===== src/rtl/regfile_scoreboard.sv =====
// regfile_scoreboard: per-register pending-write counters that stall decode
// on RAW hazards and on counter saturation; writeback retires entries.
// Ports:
//   CLK, nRST                  clock, async active-low reset
//   issue_*                    decode-side instruction (sources, dest, valid)
//   wb_valid, wb_rd            register file write port activity
//   flush                      discard all in-flight writes
//   issue_ack, stall           combinational accept / hold decode
//   pending_mask               bit r set while reg r has in-flight writes
//   err_underflow              sticky: writeback with no pending write
module regfile_scoreboard #(
    parameter int NREGS     = 32,
    parameter int CNT_W     = 2,
    parameter bit WB_BYPASS = 1'b1
) (
    input  logic             CLK,
    input  logic             nRST,
    input  logic             issue_valid,
    input  logic [4:0]       issue_rs,
    input  logic [4:0]       issue_rt,
    input  logic             issue_use_rs,
    input  logic             issue_use_rt,
    input  logic             issue_wen,
    input  logic [4:0]       issue_rd,
    input  logic             wb_valid,
    input  logic [4:0]       wb_rd,
    input  logic             flush,
    output logic             issue_ack,
    output logic             stall,
    output logic [NREGS-1:0] pending_mask,
    output logic             err_underflow
);

    localparam logic [CNT_W-1:0] CNT_MAX = {CNT_W{1'b1}};
    localparam logic [CNT_W-1:0] CNT_ONE = CNT_W'(1);

    logic [CNT_W-1:0] pend_q [NREGS];
    logic [CNT_W-1:0] pend_d [NREGS];
    logic             err_q;
    logic             err_d;
    logic [NREGS-1:0] busy;
    logic             hazard;
    logic             sat;
    logic             inc_en;
    logic             dec_en;
    logic             under;

    // A source is busy while writes are pending, unless the last one
    // is being written back this very cycle (bypass).
    always_comb begin
        busy = '0;
        for (int r = 1; r < NREGS; r++) begin
            busy[r] = (pend_q[r] != '0) &&
                      !(WB_BYPASS && wb_valid &&
                        (wb_rd == 5'(r)) && (pend_q[r] == CNT_ONE));
        end
    end

    assign sat    = issue_wen && (issue_rd != 5'd0) &&
                    (pend_q[issue_rd] == CNT_MAX);
    assign hazard = (issue_use_rs && busy[issue_rs]) ||
                    (issue_use_rt && busy[issue_rt]) || sat;

    assign issue_ack = issue_valid && !hazard && !flush;
    assign stall     = issue_valid && hazard && !flush;

    assign inc_en = issue_ack && issue_wen && (issue_rd != 5'd0);
    assign dec_en = wb_valid && (wb_rd != 5'd0);
    assign under  = dec_en && (pend_q[wb_rd] == '0);

    always_comb begin
        pend_d[0] = '0;
        for (int r = 1; r < NREGS; r++) begin
            pend_d[r] = pend_q[r];
            if (flush) begin
                pend_d[r] = '0;
            end else if (inc_en && (issue_rd == 5'(r)) &&
                         !(dec_en && (wb_rd == 5'(r)))) begin
                pend_d[r] = pend_q[r] + CNT_ONE;
            end else if (dec_en && (wb_rd == 5'(r)) &&
                         !(inc_en && (issue_rd == 5'(r))) &&
                         (pend_q[r] != '0)) begin
                pend_d[r] = pend_q[r] - CNT_ONE;
            end
        end
    end

    assign err_d = err_q || (!flush && under);

    always_ff @(posedge CLK or negedge nRST) begin
        if (!nRST) begin
            for (int r = 0; r < NREGS; r++) begin
                pend_q[r] <= '0;
            end
            err_q <= 1'b0;
        end else begin
            for (int r = 0; r < NREGS; r++) begin
                pend_q[r] <= pend_d[r];
            end
            err_q <= err_d;
        end
    end

    always_comb begin
        pending_mask = '0;
        for (int r = 0; r < NREGS; r++) begin
            pending_mask[r] = (pend_q[r] != '0);
        end
    end

    assign err_underflow = err_q;

endmodule


===== config.mk =====
export PLATFORM = ihp-sg13g2
export DESIGN_NAME = regfile_scoreboard
export DESIGN_NICKNAME = d
export VERILOG_FILES = /design/src/rtl/regfile_scoreboard.sv
export SDC_FILE = /design/constraint.sdc
export NUM_CORES = 1
export LEC_CHECK = 0
export BUFFER_PORTS_ARGS = -buffer_cell sg13g2_buf_4
export CORE_MARGIN = 22
export CORE_UTILIZATION = 57
export CTS_BUF_LIST = sg13g2_buf_4 sg13g2_buf_8
export CTS_CLUSTER_SIZE = 7
export DETAILED_ROUTE_END_ITERATION = 10
export PLACE_DENSITY = 0.8
export SYNTH_ARGS = -nofsm -noshare
export SYNTH_HDL_FRONTEND = slang
export SYNTH_SLANG_ARGS = --single-unit
export TNS_END_PERCENT = 1

===== constraint.sdc =====
create_clock -name CLK -period 2.4 [get_ports CLK]
set_input_delay 0.48 -clock CLK [delete_from_list [all_inputs] [get_ports CLK]]
set_output_delay 0.48 -clock CLK [all_outputs]
set_load 0.02 [all_outputs]

==> impl_summary.txt <==
----------------------------------------------------
[Logic synthesis]
  Sequential share of the synthesized area ... 0.277
  Synthesized netlist cell count ... 865
  Mapped cell area ... 11100 µm²
  Number of distinct standard cells referenced by the synthesized netlist ... 37
  Top cell type by total area after synthesis ... dfrbpq_1
  Leading post-synthesis cells by cell area ... dfrbpq_1, nand3_1, o21ai_1, a21oi_1, buf_1
  Yosys warnings ... 1
  Syn_nets ... 893
  Share of the synthesized area in the top cell type ... 0.277
  Average cell area after synthesis ... 12.9 µm²
  Dominant synthesized flop cell ... dfrbpq_1
  Number of synthesized register bits ... 63

[Floorplanning]
  Number of well taps ... 0
  Placeable core area ... 18900 µm²
  Total die area ... 33700 µm²
  Width of the die ... 184 µm
  FP Rows ... 36
  Die H ... 184 µm
  Effective utilization at floorplan ... 0.587
  IO Count ... 63

[Global routing]
  Via count of the first global-routing pass ... 6976
  Initial antenna violation count ... 0
  First-pass GRT wire length ... 48100 µm
  GR Overflow Total ... 0
  Largest net degree at the start of global routing ... 17
  Overall routing resource usage ... 0.125

[Clock network]
  Clock-pin transition on the worst setup and hold timing paths ... 0.03 ns
  Clock tree from TritonCTS ... done
  CTS Root Cell ... buf_8
  Clk Latency, worst-skew pair ... 0.23 ns
  Max clock buf depth ... 2
  Quantity of hold-fixing buffers added after cts ... 0
  Number of H-tree levels ... 4
  Clock sink count ... 63
  Total CTS buffers ... 17

[Placed design]
  Port Buffers ... 61
  Total placed instance area ... 12300 µm²
  Final weighted congestion in routability-driven placement ... 0.629
  Dpl ws ... -0.270 ns
  Hpwl dp ... 24400 µm

[Critical path]
  R2r worst-path depth ... 14
  Endpoint required time on the critical path ... 1.92 ns
  Type of the worst setup path ... primary input to primary output
  Longest individual stage delay on the worst path ... 0.22 ns
  Data arrival time of the critical path ... 2.20 ns
  Most common cell on crit path ... a221oi_1
  Critical-path cell with the highest stage delay ... a221oi_1
  Critical R2R Launch ... pend_q[1]
  Series of cell instances along the critical path ... buf_4 > nor2b_2 > buf_8 > buf_2 > nand3_1 > a21oi_2 > a221oi_1 > a221oi_1 > nor4_1 > a221oi_1 > buf_2 > and2_1 > buf_8
  Endpoint kind of the worst setup timing path ... primary output
  Reg-to-reg slack, setup ... 0.16 ns
  Highest fanout seen on the critical path ... 4
  Startpoint types ... primary input
  FF-to-FF End ... pend_q[4]

[Final layout]
  Cell area after layout ... 13500 µm²
  Most common cell after layout, fill and taps aside ... buf_1
  Commonest cells after routing, fill and taps aside ... buf_1, nand3_1, o21ai_1, buf_4, dfrbpq_1
  Fraction of layout instances using a drive strength above 1 ... 0.146
  Area growth, synth to finish ... 21.3%
  Number of nets in the layout ... 1100
  Final core utilization ... 0.713
  Antenna diode instance count ... 0

[Timing]
  Post-route minimum period ... 2.68 ns
  Pin slew with the least headroom to its limit ... 0.565 ns
  Final cycle utilization of the critical path ... 1.12
  Max-fanout violation count ... 1
  Endpoints failing setup ... 57
  Setup ws final ... -0.279 ns
  Max_slew headroom ... 0.775
  Total count of max-transition violations in the final report ... 0
  Post-route clock skew ... 0.00550 ns
  Accumulated negative setup slack ... -5.23 ns
  Hold Violations, Final ... 0
  Maximum operating frequency ... 0.373 GHz
  Unrepaired setup endpoints after global routing ... yes

[Detailed routing]
  Total Wirelength ... 32400 µm
  Metal4 wire len ... 4610 µm
  Total length of routed Metal3 wires ... 13300 µm
  Wire length on Metal2 ... 13900 µm
  ANT nets after route ... 0
  Number of DRC markers after the initial detailed-route iteration ... 905
  Detailed-router iteration count before antenna repair ... 7
  DRC violations left ... 0
  Overall via count from detail_route ... 7687
  Via-per-instance ratio ... 7.18
  Routed wirelength normalized by instance count ... 30.3 µm

[Run status]
  Failing checks ... max-fanout violations, negative setup slack
  Result of the run ... finished with violations

[Worst hold path]
  Worst Hold Path EP ... err_underflow
  Hold path startpoint ... err_underflow
  Class of the tightest hold or removal check ... flip-flop to flip-flop
  Min-Delay Path Depth ... 1

[Power and ir drop]
  Static power due to leakage ... 435 nW
  PwrDens ... 193 nW/µm²
  Maximum ir drop on the vdd rail ... 3.90 mV

[Flow run]
  Max-cap violations ... 0

----------------------------------------------------
## cells in the mapped netlist (all sizes together), types with 24 or more instances
library cell,instances
buf,105
nand3,77
o21ai,72
a21oi,68
nor2,68
dfrbpq,63
nor2b,50
or2,47
nand2,41
and2,36
inv,25
mux2,24
nand4,24
## cells by family (layout without fill, tap and decap cells)
logic type | count (synthesis) | count (layout) | share of synthesized area
and+or+nand+nor | 447 | 447 | 0.375
AOI/OAI and AO/OA | 186 | 186 | 0.169
buffers and inverters | 130 | 336 | 0.110
DFF | 63 | 63 | 0.277
muxes | 29 | 29 | 0.0563
xor gates and xnor gates | 9 | 9 | 0.0117
other | 1 | 1 | 0.000652
## what timing repair did
action | 4_1_cts | 5_1_grt
setup buffers | 51 | 16
resized for setup | 11 | 30
setup endpoints to repair | 6 | 60
cloned | 0 | 0
pin swaps | 17 | 24
## stage by stage
stage          cells  total power, W  hold slack (ns)
3_5_place_dp     992         0.00174            0.293
2_1_floorplan    865         0.00163            0.298
5_1_grt         1071         0.00269            0.315
6_report        1071         0.00261            0.303
3_3_place_gp     992         0.00173            0.275
4_1_cts         1061         0.00259            0.303
## power by group
part	internal, W	switching (W)
clock	0.000515	0.000321
combinational	0.000156	0.000198
sequential	0.00142	0.00000140
total	0.00209	0.000520
## worst max-delay path by stage
stage,from,end,slack [ns],cells past startpoint
after global placement,wb_rd[2],pend_q[50],-0.15,14
after floorplan,wb_rd[4],issue_ack,0.01,13
after CTS,wb_rd[4],issue_ack,-0.07,13
final,wb_rd[1],issue_ack,-0.28,13
after global routing,wb_rd[1],issue_ack,-0.29,13
after detailed placement,wb_rd[2],pend_q[50],-0.27,14
## cell type report
class / count / area, µm²
sequential: 63 / 3090
tie: 1 / 7.26
clock buffer: 17 / 401
inverter: 25 / 136
multi-input combinational: 671 / 6870
timing repair buffer: 293 / 2990
fill: 890 / 5440
clock inverter: 1 / 5.44
## worst max-delay path: cells and delay by family
family | cells | cell delay [ns]
simple gates | 4 | 0.52
compound gates | 4 | 0.70
buf+inv | 5 | 0.49
## layer usage
layer   global-route usage  share of wire  vias up
Metal5             0.00354          0.018        -
Metal4              0.0149           0.14       67
Metal3               0.188           0.41      746
Metal2               0.309           0.43     3400
Metal1                   -              -     3474
## state kept, by name, summed over array words and instances (netlist names)
| name | count |
|---|---|
| pend_q | 62 |
| err_underflow | 1 |
Note: power is estimated with default switching activity, not from simulation.
